===== src/rtl/ctrl_mc_if.sv =====
// Instruction/handshake bundle between the program sequencer and the ctrl_mc controller.
// The sequencer side uses the master modport; the controller uses the slave modport.
interface ctrl_mc_if;
  logic [7:0] opcode;
  logic       fproc_ready;
  logic       sync_enable;
  logic       cstrobe_in;
  logic       err_clr;

  logic [2:0] alu_opcode;
  logic       alu_in0_sel;
  logic [1:0] alu_in1_sel;
  logic       c_strobe_enable;
  logic       reg_write_en;
  logic       instr_ptr_en;
  logic [1:0] instr_ptr_load_en;
  logic       qclk_load_en;
  logic       sync_out_ready;
  logic       fproc_out_ready;
  logic       write_pulse_en;
  logic       done;
  logic       err;
  logic [1:0] err_code;

  modport master (
    output opcode, fproc_ready, sync_enable, cstrobe_in, err_clr,
    input  alu_opcode, alu_in0_sel, alu_in1_sel, c_strobe_enable, reg_write_en,
           instr_ptr_en, instr_ptr_load_en, qclk_load_en, sync_out_ready,
           fproc_out_ready, write_pulse_en, done, err, err_code
  );

  modport slave (
    input  opcode, fproc_ready, sync_enable, cstrobe_in, err_clr,
    output alu_opcode, alu_in0_sel, alu_in1_sel, c_strobe_enable, reg_write_en,
           instr_ptr_en, instr_ptr_load_en, qclk_load_en, sync_out_ready,
           fproc_out_ready, write_pulse_en, done, err, err_code
  );
endinterface


===== src/rtl/ctrl_mc.sv =====
// Instruction-sequencing control FSM: decodes the opcode class in INIT and walks the
// ALU / jump / qclk / fproc / sync handshakes, with bounded waits that trap into ERROR.
module ctrl_mc #(
  parameter int FPROC_TIMEOUT = 1024,
  parameter int SYNC_TIMEOUT  = 1024,
  parameter int CNT_W         = 16
) (
  input logic       clk,
  input logic       reset_n,
  ctrl_mc_if.slave  bus
);

  typedef enum logic [3:0] {
    S_INIT, S_ALU_PROC, S_JUMP_COND, S_INC_QCLK, S_ALU_FPROC_WAIT,
    S_JUMP_FPROC_WAIT, S_SYNC_WAIT, S_DONE, S_ERROR
  } state_t;

  localparam logic [1:0] SEL_REG   = 2'd0;
  localparam logic [1:0] SEL_QCLK  = 2'd1;
  localparam logic [1:0] SEL_FPROC = 2'd2;
  localparam logic [1:0] LD_TRUE   = 2'd1;
  localparam logic [1:0] LD_ALU    = 2'd2;

  localparam bit              FPROC_TO_EN = (FPROC_TIMEOUT != 0);
  localparam bit              SYNC_TO_EN  = (SYNC_TIMEOUT != 0);
  localparam logic [CNT_W-1:0] FPROC_LIMIT = CNT_W'(FPROC_TIMEOUT - 1);
  localparam logic [CNT_W-1:0] SYNC_LIMIT  = CNT_W'(SYNC_TIMEOUT - 1);

  state_t           r_state, w_next;
  logic [CNT_W-1:0] r_cnt, w_cnt_next, w_cnt_inc;
  logic [1:0]       r_err_code, w_err_code_next;
  logic [7:0]       r_opcode;
  logic             r_from_fproc;
  logic [3:0]       w_cls;

  logic [2:0] w_alu_opcode;
  logic       w_alu_in0_sel;
  logic [1:0] w_alu_in1_sel;
  logic       w_c_strobe_enable, w_reg_write_en, w_instr_ptr_en;
  logic [1:0] w_instr_ptr_load_en;
  logic       w_qclk_load_en, w_sync_out_ready, w_fproc_out_ready;
  logic       w_write_pulse_en, w_done, w_err;

  assign w_cls     = bus.opcode[7:4];
  assign w_cnt_inc = (r_cnt == '1) ? r_cnt : r_cnt + CNT_W'(1);

  // NOTE: every variable gets a default before the case, so no path can infer a latch.
  always_comb begin
    w_next              = r_state;
    w_cnt_next          = r_cnt;
    w_err_code_next     = r_err_code;
    w_alu_opcode        = r_opcode[2:0];
    w_alu_in0_sel       = r_opcode[3];
    w_alu_in1_sel       = SEL_REG;
    w_c_strobe_enable   = 1'b0;
    w_reg_write_en      = 1'b0;
    w_instr_ptr_en      = 1'b0;
    w_instr_ptr_load_en = 2'd0;
    w_qclk_load_en      = 1'b0;
    w_sync_out_ready    = 1'b0;
    w_fproc_out_ready   = 1'b0;
    w_write_pulse_en    = 1'b0;
    w_done              = 1'b0;
    w_err               = 1'b0;

    unique case (r_state)
      S_INIT: begin
        w_cnt_next    = '0;
        w_alu_opcode  = bus.opcode[2:0];
        w_alu_in0_sel = bus.opcode[3];
        case (w_cls)
          4'h1: begin w_write_pulse_en = 1'b1; w_instr_ptr_en = 1'b1; end
          4'h2: begin
            w_write_pulse_en  = 1'b1;
            w_c_strobe_enable = 1'b1;
            w_instr_ptr_en    = bus.cstrobe_in;
          end
          4'h3: w_next = S_ALU_PROC;
          4'h4: begin w_instr_ptr_load_en = LD_TRUE; w_instr_ptr_en = 1'b1; end
          4'h5: w_next = S_JUMP_COND;
          4'h6: begin w_alu_in1_sel = SEL_QCLK; w_next = S_INC_QCLK; end
          4'h7: begin w_fproc_out_ready = 1'b1; w_next = S_ALU_FPROC_WAIT; end
          4'h8: begin w_fproc_out_ready = 1'b1; w_next = S_JUMP_FPROC_WAIT; end
          4'h9: begin w_sync_out_ready = 1'b1; w_next = S_SYNC_WAIT; end
          4'hA: w_next = S_DONE;
          default: begin
            // Illegal class: fully idle and the PC stalls on this instruction.
            w_alu_opcode  = 3'd0;
            w_alu_in0_sel = 1'b0;
          end
        endcase
      end
      S_ALU_PROC: begin
        w_reg_write_en = 1'b1;
        w_instr_ptr_en = 1'b1;
        w_alu_in1_sel  = r_from_fproc ? SEL_FPROC : SEL_REG;
        w_next         = S_INIT;
      end
      S_JUMP_COND: begin
        w_instr_ptr_load_en = LD_ALU;
        w_instr_ptr_en      = 1'b1;
        w_alu_in1_sel       = r_from_fproc ? SEL_FPROC : SEL_REG;
        w_next              = S_INIT;
      end
      S_INC_QCLK: begin
        w_alu_in1_sel  = SEL_QCLK;
        w_qclk_load_en = 1'b1;
        w_instr_ptr_en = 1'b1;
        w_next         = S_INIT;
      end
      S_ALU_FPROC_WAIT, S_JUMP_FPROC_WAIT: begin
        w_alu_in1_sel = SEL_FPROC;
        if (bus.fproc_ready) begin
          w_next = (r_state == S_ALU_FPROC_WAIT) ? S_ALU_PROC : S_JUMP_COND;
        end else if (FPROC_TO_EN && r_cnt == FPROC_LIMIT) begin
          w_next          = S_ERROR;
          w_err_code_next = 2'd1;
        end else begin
          w_cnt_next = w_cnt_inc;
        end
      end
      S_SYNC_WAIT: begin
        w_alu_opcode  = 3'd0;
        w_alu_in0_sel = 1'b0;
        if (bus.sync_enable) begin
          w_instr_ptr_en = 1'b1;
          w_next         = S_INIT;
        end else if (SYNC_TO_EN && r_cnt == SYNC_LIMIT) begin
          w_next          = S_ERROR;
          w_err_code_next = 2'd2;
        end else begin
          w_cnt_next = w_cnt_inc;
        end
      end
      S_DONE: begin
        w_alu_opcode  = 3'd0;
        w_alu_in0_sel = 1'b0;
        w_done        = 1'b1;
      end
      S_ERROR: begin
        w_alu_opcode  = 3'd0;
        w_alu_in0_sel = 1'b0;
        w_err         = 1'b1;
        if (bus.err_clr) begin
          w_next          = S_INIT;
          w_err_code_next = 2'd0;
        end
      end
      default: w_next = S_INIT;
    endcase
  end

  // NOTE: sequential state uses non-blocking assignments only.
  always_ff @(posedge clk or negedge reset_n) begin
    if (!reset_n) begin
      r_state      <= S_INIT;
      r_cnt        <= '0;
      r_err_code   <= 2'd0;
      r_opcode     <= 8'd0;
      r_from_fproc <= 1'b0;
    end else begin
      r_state      <= w_next;
      r_cnt        <= w_cnt_next;
      r_err_code   <= w_err_code_next;
      r_opcode     <= (r_state == S_INIT) ? bus.opcode : r_opcode;
      r_from_fproc <= (r_state == S_ALU_FPROC_WAIT) || (r_state == S_JUMP_FPROC_WAIT);
    end
  end

  // INIT decodes the live opcode, so outputs are gated by reset_n directly, not just by state.
  always_comb begin
    bus.alu_opcode        = reset_n ? w_alu_opcode        : 3'd0;
    bus.alu_in0_sel       = reset_n ? w_alu_in0_sel       : 1'b0;
    bus.alu_in1_sel       = reset_n ? w_alu_in1_sel       : SEL_REG;
    bus.c_strobe_enable   = reset_n ? w_c_strobe_enable   : 1'b0;
    bus.reg_write_en      = reset_n ? w_reg_write_en      : 1'b0;
    bus.instr_ptr_en      = reset_n ? w_instr_ptr_en      : 1'b0;
    bus.instr_ptr_load_en = reset_n ? w_instr_ptr_load_en : 2'd0;
    bus.qclk_load_en      = reset_n ? w_qclk_load_en      : 1'b0;
    bus.sync_out_ready    = reset_n ? w_sync_out_ready    : 1'b0;
    bus.fproc_out_ready   = reset_n ? w_fproc_out_ready   : 1'b0;
    bus.write_pulse_en    = reset_n ? w_write_pulse_en    : 1'b0;
    bus.done              = reset_n ? w_done              : 1'b0;
    bus.err               = reset_n ? w_err               : 1'b0;
    bus.err_code          = reset_n ? r_err_code          : 2'd0;
  end

endmodule


===== src/flat_wrapper.sv =====
// flat-port wrapper written by rule: the top's interface ports become plain ports
module ctrl_mc_flat 
#(
  parameter int FPROC_TIMEOUT = 1024,
  parameter int SYNC_TIMEOUT  = 1024,
  parameter int CNT_W         = 16
)
  (clk, reset_n, bus_opcode, bus_fproc_ready, bus_sync_enable, bus_cstrobe_in, bus_err_clr, bus_alu_opcode, bus_alu_in0_sel, bus_alu_in1_sel, bus_c_strobe_enable, bus_reg_write_en, bus_instr_ptr_en, bus_instr_ptr_load_en, bus_qclk_load_en, bus_sync_out_ready, bus_fproc_out_ready, bus_write_pulse_en, bus_done, bus_err, bus_err_code);
  ctrl_mc_if bus_i ();
  input logic clk;
  input logic reset_n;
  input wire logic [$bits(bus_i.opcode)-1:0] bus_opcode;
  input wire logic [$bits(bus_i.fproc_ready)-1:0] bus_fproc_ready;
  input wire logic [$bits(bus_i.sync_enable)-1:0] bus_sync_enable;
  input wire logic [$bits(bus_i.cstrobe_in)-1:0] bus_cstrobe_in;
  input wire logic [$bits(bus_i.err_clr)-1:0] bus_err_clr;
  output wire logic [$bits(bus_i.alu_opcode)-1:0] bus_alu_opcode;
  output wire logic [$bits(bus_i.alu_in0_sel)-1:0] bus_alu_in0_sel;
  output wire logic [$bits(bus_i.alu_in1_sel)-1:0] bus_alu_in1_sel;
  output wire logic [$bits(bus_i.c_strobe_enable)-1:0] bus_c_strobe_enable;
  output wire logic [$bits(bus_i.reg_write_en)-1:0] bus_reg_write_en;
  output wire logic [$bits(bus_i.instr_ptr_en)-1:0] bus_instr_ptr_en;
  output wire logic [$bits(bus_i.instr_ptr_load_en)-1:0] bus_instr_ptr_load_en;
  output wire logic [$bits(bus_i.qclk_load_en)-1:0] bus_qclk_load_en;
  output wire logic [$bits(bus_i.sync_out_ready)-1:0] bus_sync_out_ready;
  output wire logic [$bits(bus_i.fproc_out_ready)-1:0] bus_fproc_out_ready;
  output wire logic [$bits(bus_i.write_pulse_en)-1:0] bus_write_pulse_en;
  output wire logic [$bits(bus_i.done)-1:0] bus_done;
  output wire logic [$bits(bus_i.err)-1:0] bus_err;
  output wire logic [$bits(bus_i.err_code)-1:0] bus_err_code;
  assign bus_i.opcode = bus_opcode;
  assign bus_i.fproc_ready = bus_fproc_ready;
  assign bus_i.sync_enable = bus_sync_enable;
  assign bus_i.cstrobe_in = bus_cstrobe_in;
  assign bus_i.err_clr = bus_err_clr;
  assign bus_alu_opcode = bus_i.alu_opcode;
  assign bus_alu_in0_sel = bus_i.alu_in0_sel;
  assign bus_alu_in1_sel = bus_i.alu_in1_sel;
  assign bus_c_strobe_enable = bus_i.c_strobe_enable;
  assign bus_reg_write_en = bus_i.reg_write_en;
  assign bus_instr_ptr_en = bus_i.instr_ptr_en;
  assign bus_instr_ptr_load_en = bus_i.instr_ptr_load_en;
  assign bus_qclk_load_en = bus_i.qclk_load_en;
  assign bus_sync_out_ready = bus_i.sync_out_ready;
  assign bus_fproc_out_ready = bus_i.fproc_out_ready;
  assign bus_write_pulse_en = bus_i.write_pulse_en;
  assign bus_done = bus_i.done;
  assign bus_err = bus_i.err;
  assign bus_err_code = bus_i.err_code;
  ctrl_mc #(.FPROC_TIMEOUT(FPROC_TIMEOUT), .SYNC_TIMEOUT(SYNC_TIMEOUT), .CNT_W(CNT_W)) u_core (.clk(clk), .reset_n(reset_n), .bus(bus_i));
endmodule

===== config.mk =====
export PLATFORM = ihp-sg13g2
export DESIGN_NAME = ctrl_mc_flat
export DESIGN_NICKNAME = d
export VERILOG_FILES = /design/src/rtl/ctrl_mc_if.sv /design/src/rtl/ctrl_mc.sv /design/src/flat_wrapper.sv
export SDC_FILE = /design/constraint.sdc
export NUM_CORES = 1
export LEC_CHECK = 0
export BUFFER_PORTS_ARGS = -buffer_cell sg13g2_buf_2
export CORE_UTILIZATION = 27
export CTS_CLUSTER_DIAMETER = 50
export CTS_CLUSTER_SIZE = 8
export DETAILED_ROUTE_END_ITERATION = 12
export PLACE_DENSITY = 0.5
export SLEW_MARGIN = 20
export SYNTH_ARGS = -nofsm -noshare
export SYNTH_HDL_FRONTEND = slang
export SYNTH_SLANG_ARGS = --single-unit

===== constraint.sdc =====
create_clock -name clk -period 3.55 [get_ports clk]
set_input_delay 0.5325 -clock clk [delete_from_list [all_inputs] [get_ports clk]]
set_output_delay 0.5325 -clock clk [all_outputs]
set_load 0.02 [all_outputs]

Word-level counts from Yosys, hierarchy flattened
Index checks and enable logic that the tools add are counted.
Cells by class
  add/subtract/negate cells: 1
  equality and inequality tests: 26
  mux-type cells: 56
  bitwise logic cells: 1
  reductions and logical operators: 15
Operators by type and width (number)
  16-bit two-way mux: 4
  16-bit case mux with 3 select lines: 1
  4-bit by 3-bit equality test with 1-bit output, second input constant: 8
  4-bit case mux with 7 select lines: 1
  1-bit two-way mux: 26
  2-bit two-way mux: 10
  4-bit case mux with 5 select lines: 1
  16-bit by 1-bit adder with 16-bit output, second input constant: 1
  16-bit by 10-bit equality test with 1-bit output, second input constant: 1
  16-bit equality test, second input constant: 1
  4-bit by 2-bit equality test with 1-bit output, second input constant: 4
  4-bit equality test, second input constant: 4
  4-bit two-way mux: 4
  10-bit OR reduction: 1
  2-bit OR reduction: 5
  4-bit by 1-bit equality test with 1-bit output, second input constant: 2
  8-bit != test, second input constant: 1
  2-bit case mux with 4 select lines: 1
  3-bit two-way mux: 2
  2-bit != test, second input constant: 3
  2-bit case mux with 3 select lines: 1
  3-bit case mux with 2 select lines: 1
  3-bit AND reduction: 2
  6-bit AND reduction: 1
  other kinds (9): 13
Storage, ports and cells
  register bits after elaboration: 27
  input port bits: 14
  output and inout port bits: 19
  logic and storage cells: 104

Logic depth before layout (Yosys ltp)
  depth after elaboration: 5
  gate-level depth with buffers: 7

Least setup slack after synthesis
OpenSTA, ideal clock, no wires.
  kind: input port to output port
  from: input port reset_n
  to: output port bus_instr_ptr_load_en[0]
  data arrival time: 1.305 ns
  required time: 3.017 ns
  setup slack: 1.713 ns
  cell stages on the path: 5
  path buffers: 1
  path through: nand2b_1 or2_1 or3_1 buf_1 nor4_1
On the way
  cells in the longest elaborated chain, start to end: 1
RTL lines
  start: declaration: line flat_wrapper.sv:11  | input logic reset_n;
  2-bit two-way mux: line ctrl_mc.sv:178  | bus.instr_ptr_load_en = reset_n ? w_instr_ptr_load_en : 2'd0;
  end: declaration: line flat_wrapper.sv:23  | output wire logic [$bits(bus_i.instr_ptr_load_en)-1:0] bus_instr_ptr_load_en;
No other way between the ends.

Worst setup path after layout
  from: input port bus_opcode[4]
  to: output port bus_alu_opcode[2]
On the way
  cells in the longest elaborated chain, start to end: 5
RTL lines
  start: declaration: line flat_wrapper.sv:12  | input wire logic [$bits(bus_i.opcode)-1:0] bus_opcode;
  4-bit by 2-bit equality test with 1-bit output (tied with other cells): line ctrl_mc.sv:71  | case (w_cls)
  10-bit OR reduction (no line) *
  3-bit two-way mux *: line ctrl_mc.sv:71
  3-bit case mux with 2 select lines *: line ctrl_mc.sv:66  | unique case (r_state)
  3-bit two-way mux *: line ctrl_mc.sv:172  | bus.alu_opcode = reset_n ? w_alu_opcode : 3'd0;
  end: declaration: line flat_wrapper.sv:17  | output wire logic [$bits(bus_i.alu_opcode)-1:0] bus_alu_opcode;
Mark *: on every way between the ends. The rest lies on a longest branch, timed or not.

==> out/summary.md <==
The switching power total was 318 uW; the final antenna diode count was 0. The run gives 1320 um2 as the sequential cell area. The worst register-to-register path begins at u_core.r_state[1]. The CTS H-tree depth came out at 2. Leaving out fill and tap cells, the most frequent cells in the layout are 32 x buf_2, 27 x dfrbpq_1, 23 x nand2_1. The worst hold path begins at u_core.r_cnt[6]. 33 I/O pins were placed. The tool flagged a number of max-cap violations equal to 0. The final setup skew came out at 3.56 ps. For the final antenna-violating net count, the log shows 0. The number of nets in the layout is 308, and the clock period minus final worst setup slack is 2070 ps. For this design, the sink count on the clock tree is 27. Dividing total power by cell area gives a power density of 255 nW/um2. The run gives 12300 um2 as the core region area. The run gives 0 as the initial antenna violation count. The launch point of the worst path was bus_opcode[4].

The hold violation count in the final report was 0; the post-synth net total was 260. Setup repair after global routing left no endpoint under its margin. The category of the critical setup timing path was in -> out. Leaving out fill and tap cells, the most frequent cell in the layout is buf_2. The clock edge transition at the registers on the reported setup and hold paths came out at 50 ps. The run gives 0 as the DRC violations left.

Entering global routing, the biggest net connects 9 pins. The analysis attributes to cell leakage a power of 535 nW. After detailed routing, the average wire length per cell comes to 24.0 um. The run gives 984 uW as the power consumption.

Switching fraction of total power: 32.3%. After detailed routing, the Metal3 layer carries 3.21 mm of wire. The initial cell density of the core was 27.8%; the die area was 21800 um2. The later pin in the worst-skew pair is clocked with a latency of 200 ps. Area of the multi-input gates: 1940 um2.

The fraction of the cycle the final worst path needs was 58.2%. From bottom edge to top edge, the die measures 148 um. The number of pins with negative max-slew slack in the final report was 0.

The slowest stage of the critical path belongs to the cell a221oi_1. The floorplan step set the die width to 148 um. By area the synthesized netlist is led by dfrbpq_1 39%, o21ai_1 5.6%, nand2_1 4.9%, mux2_1 4.8%, nor2_1 4.0%.

At the end of the flow the core is filled with cells to 31.3%. The routed design uses 64 um of Metal4 wire. The detailed placer's ending HPWL was 5.53 mm; the flip-flop and latch count after synthesis was 27. The min-delay analysis places its worst path in the category reg -> reg. The number of max-fanout violations in the final report is 0. The signal on the critical path passes through buf_2, buf_1, nor2_1, a221oi_1, a22oi_1, nor2b_1, buf_2.

Cell internal power was estimated by the tool at 666 uW. The worst hold path was traced through 2 stages. For the final count of negative-setup-slack endpoints, the log shows 0. On the worst path, the slowest cell contributes a delay of 330 ps.

The depth of the most critical reg-to-reg path works out to 7. For the total routed wirelength, the log shows 7.02 mm. The global route total overflow is 0. The worst setup path is captured at an output port. The run finished with clean final reports.

Buffers placed on the I/O ports in this run total 32. After detailed routing, the wire length on Metal2 is 3.75 mm. The top cell type by area accounts for 38.7% of the synthesized area. The summed negative setup slack over all endpoints was 0 ps; the overall fraction of global-route tracks in use was 4.53%. After synthesis, flip-flops and latches occupy 38.7% of the total area. In this run, the clock network consumes 12.3% of the power. Cells with a size suffix above 1 make up 14.3% of the layout. The worst setup path is launched from an input pin. The quantity of hold-fixing buffers added after cts is 0, and the required time of the worst setup path is 3020 ps. TritonCTS built the clock tree. The site row count was 29; the number of post-CTS setup repair buffers was 0.

The count of routing violations after the opening detailed-route iteration is 152. For the arrival time reported for the critical path endpoint, the log shows 1530 ps. Relative to the synthesized area, the layout overhead comes to 12.7%. The clock passes through at most 2 buffers. Cell type contributing the most total cell area after synthesis: dfrbpq_1. IR analysis of the VDD net gives a maximum drop of 2.05 mV. The number of distinct library cells after synthesis came out at 28.

The mean area per synthesized cell works out to 13.9 um2. The routed layout has 1845 vias. The top fanout value on the critical path came out at 8. For the number of synthesis warnings, the log shows 1. The global placer's final weighted congestion came out at 0.480. By instance count, the cell type seen most on the critical path is buf_2. The via count of the first global-routing pass was 1936.

Registers are responsible for 51.7% of the overall power. The part of the power in combinational logic was 36.0%. The tools report the number of CTS-inserted buffers as 5.

Synthesis produced 246 cells. Post-CTS repair changed the size of 0 cells. The detailed-routing iteration count for the pre-antenna-repair pass came out at 4. The cell sitting at the root of the clock tree is a buf_4. The slew at the pin closest to its max-slew limit was 408 ps. Timing would allow up to 484 MHz. The netlist area before placement came out at 3420 um2. The first global-routing pass estimated 11.5 mm of wire.

During tapcell insertion the tool placed 0 well taps. Dividing the detail-routed via count by the number of cells gives 6.30. Tightest slew margin relative to the limit: 83.7%. Setup slack on the worst reg-to-reg path comes out at 1970 ps. After filler insertion, the fill cell instance count of the layout stands at 851.
## state kept, by name, indices dropped and copies added (netlist names)
name,cells
u_core.r_opcode,4
u_core.r_cnt,16
u_core.r_err_code,2
u_core.r_state,4
u_core.r_from_fproc,1
## synth_stat cells
master,number
a21o_1,4
a21oi_1,13
a221oi_1,3
a22oi_1,11
and2_1,9
and3_1,3
and4_1,1
buf_1,12
dfrbpq_1,27
inv_1,14
mux2_1,9
nand2_1,23
nand2b_1,8
nand3_1,12
nand3b_1,5
nand4_1,2
nor2_1,19
nor2b_1,11
nor2b_2,1
nor3_1,12
nor3_2,3
nor4_1,7
nor4_2,1
o21ai_1,21
or2_1,6
or3_1,5
or4_1,3
xnor2_1,1
## logic make-up after synthesis
kind of cell | after synthesis | share of synthesized area, %
buffers and inverters | 26 | 4.77
muxes | 9 | 4.77
xor gates and xnor gates | 1 | 0.424
DFF | 27 | 38.7
and+or+nand+nor | 131 | 36.1
AOI/OAI and AO/OA | 52 | 15.3
## area by class of cell
type | instances | area share (%)
inverter | 14 | 1.98
sequential | 27 | 34.3
clock inverter | 1 | 0.141
timing repair buffer | 53 | 11.5
clock buffer | 5 | 1.88
multi-input combinational | 193 | 50.2
## power by group through the flow
stage	Combinational, mW	Sequential, mW	Clock [mW]
after floorplan	0.246	0.503	0
after global placement	0.359	0.516	0
after detailed placement	0.354	0.516	0
after CTS	0.355	0.509	0.125
after global routing	0.395	0.514	0.137
final	0.354	0.509	0.121
## routing by layer
layer   track usage (%)  part of all wire, %  vias to the layer above
Metal5                0                    0                        -
Metal4                0                 0.91                        0
Metal3             7.62                   46                       20
Metal2             10.9                   53                      843
Metal1                -                    -                      982
## per-stage QoR
stage          setup WS, ps  cell area, um2  hold WS, ps  std cells
6_report               1480            3860          321        293
5_1_grt                1360            3860          330        293
4_1_cts                1470            3860          323        293
3_5_place_dp           1480            3780          308        287
3_3_place_gp           1530            3780          307        287
2_1_floorplan          1710            3420          282        246
## worst max-delay path: cells and delay by family
kind / cells / cell delay (ps)
AO/OA/AOI/OAI: 2 / 480
buffers and inverters: 3 / 320
AND/OR/NAND/NOR: 2 / 190
## worst paths after layout
kind | endpoint
max reg2reg | u_core.r_cnt[12]
min reg2reg | u_core.r_cnt[6]
max | bus_alu_opcode[2]
min | u_core.r_cnt[6]
min in group asynchronous | u_core.r_cnt[4]
max in group asynchronous | u_core.r_opcode[0]
(Power assumes the default switching activity.)
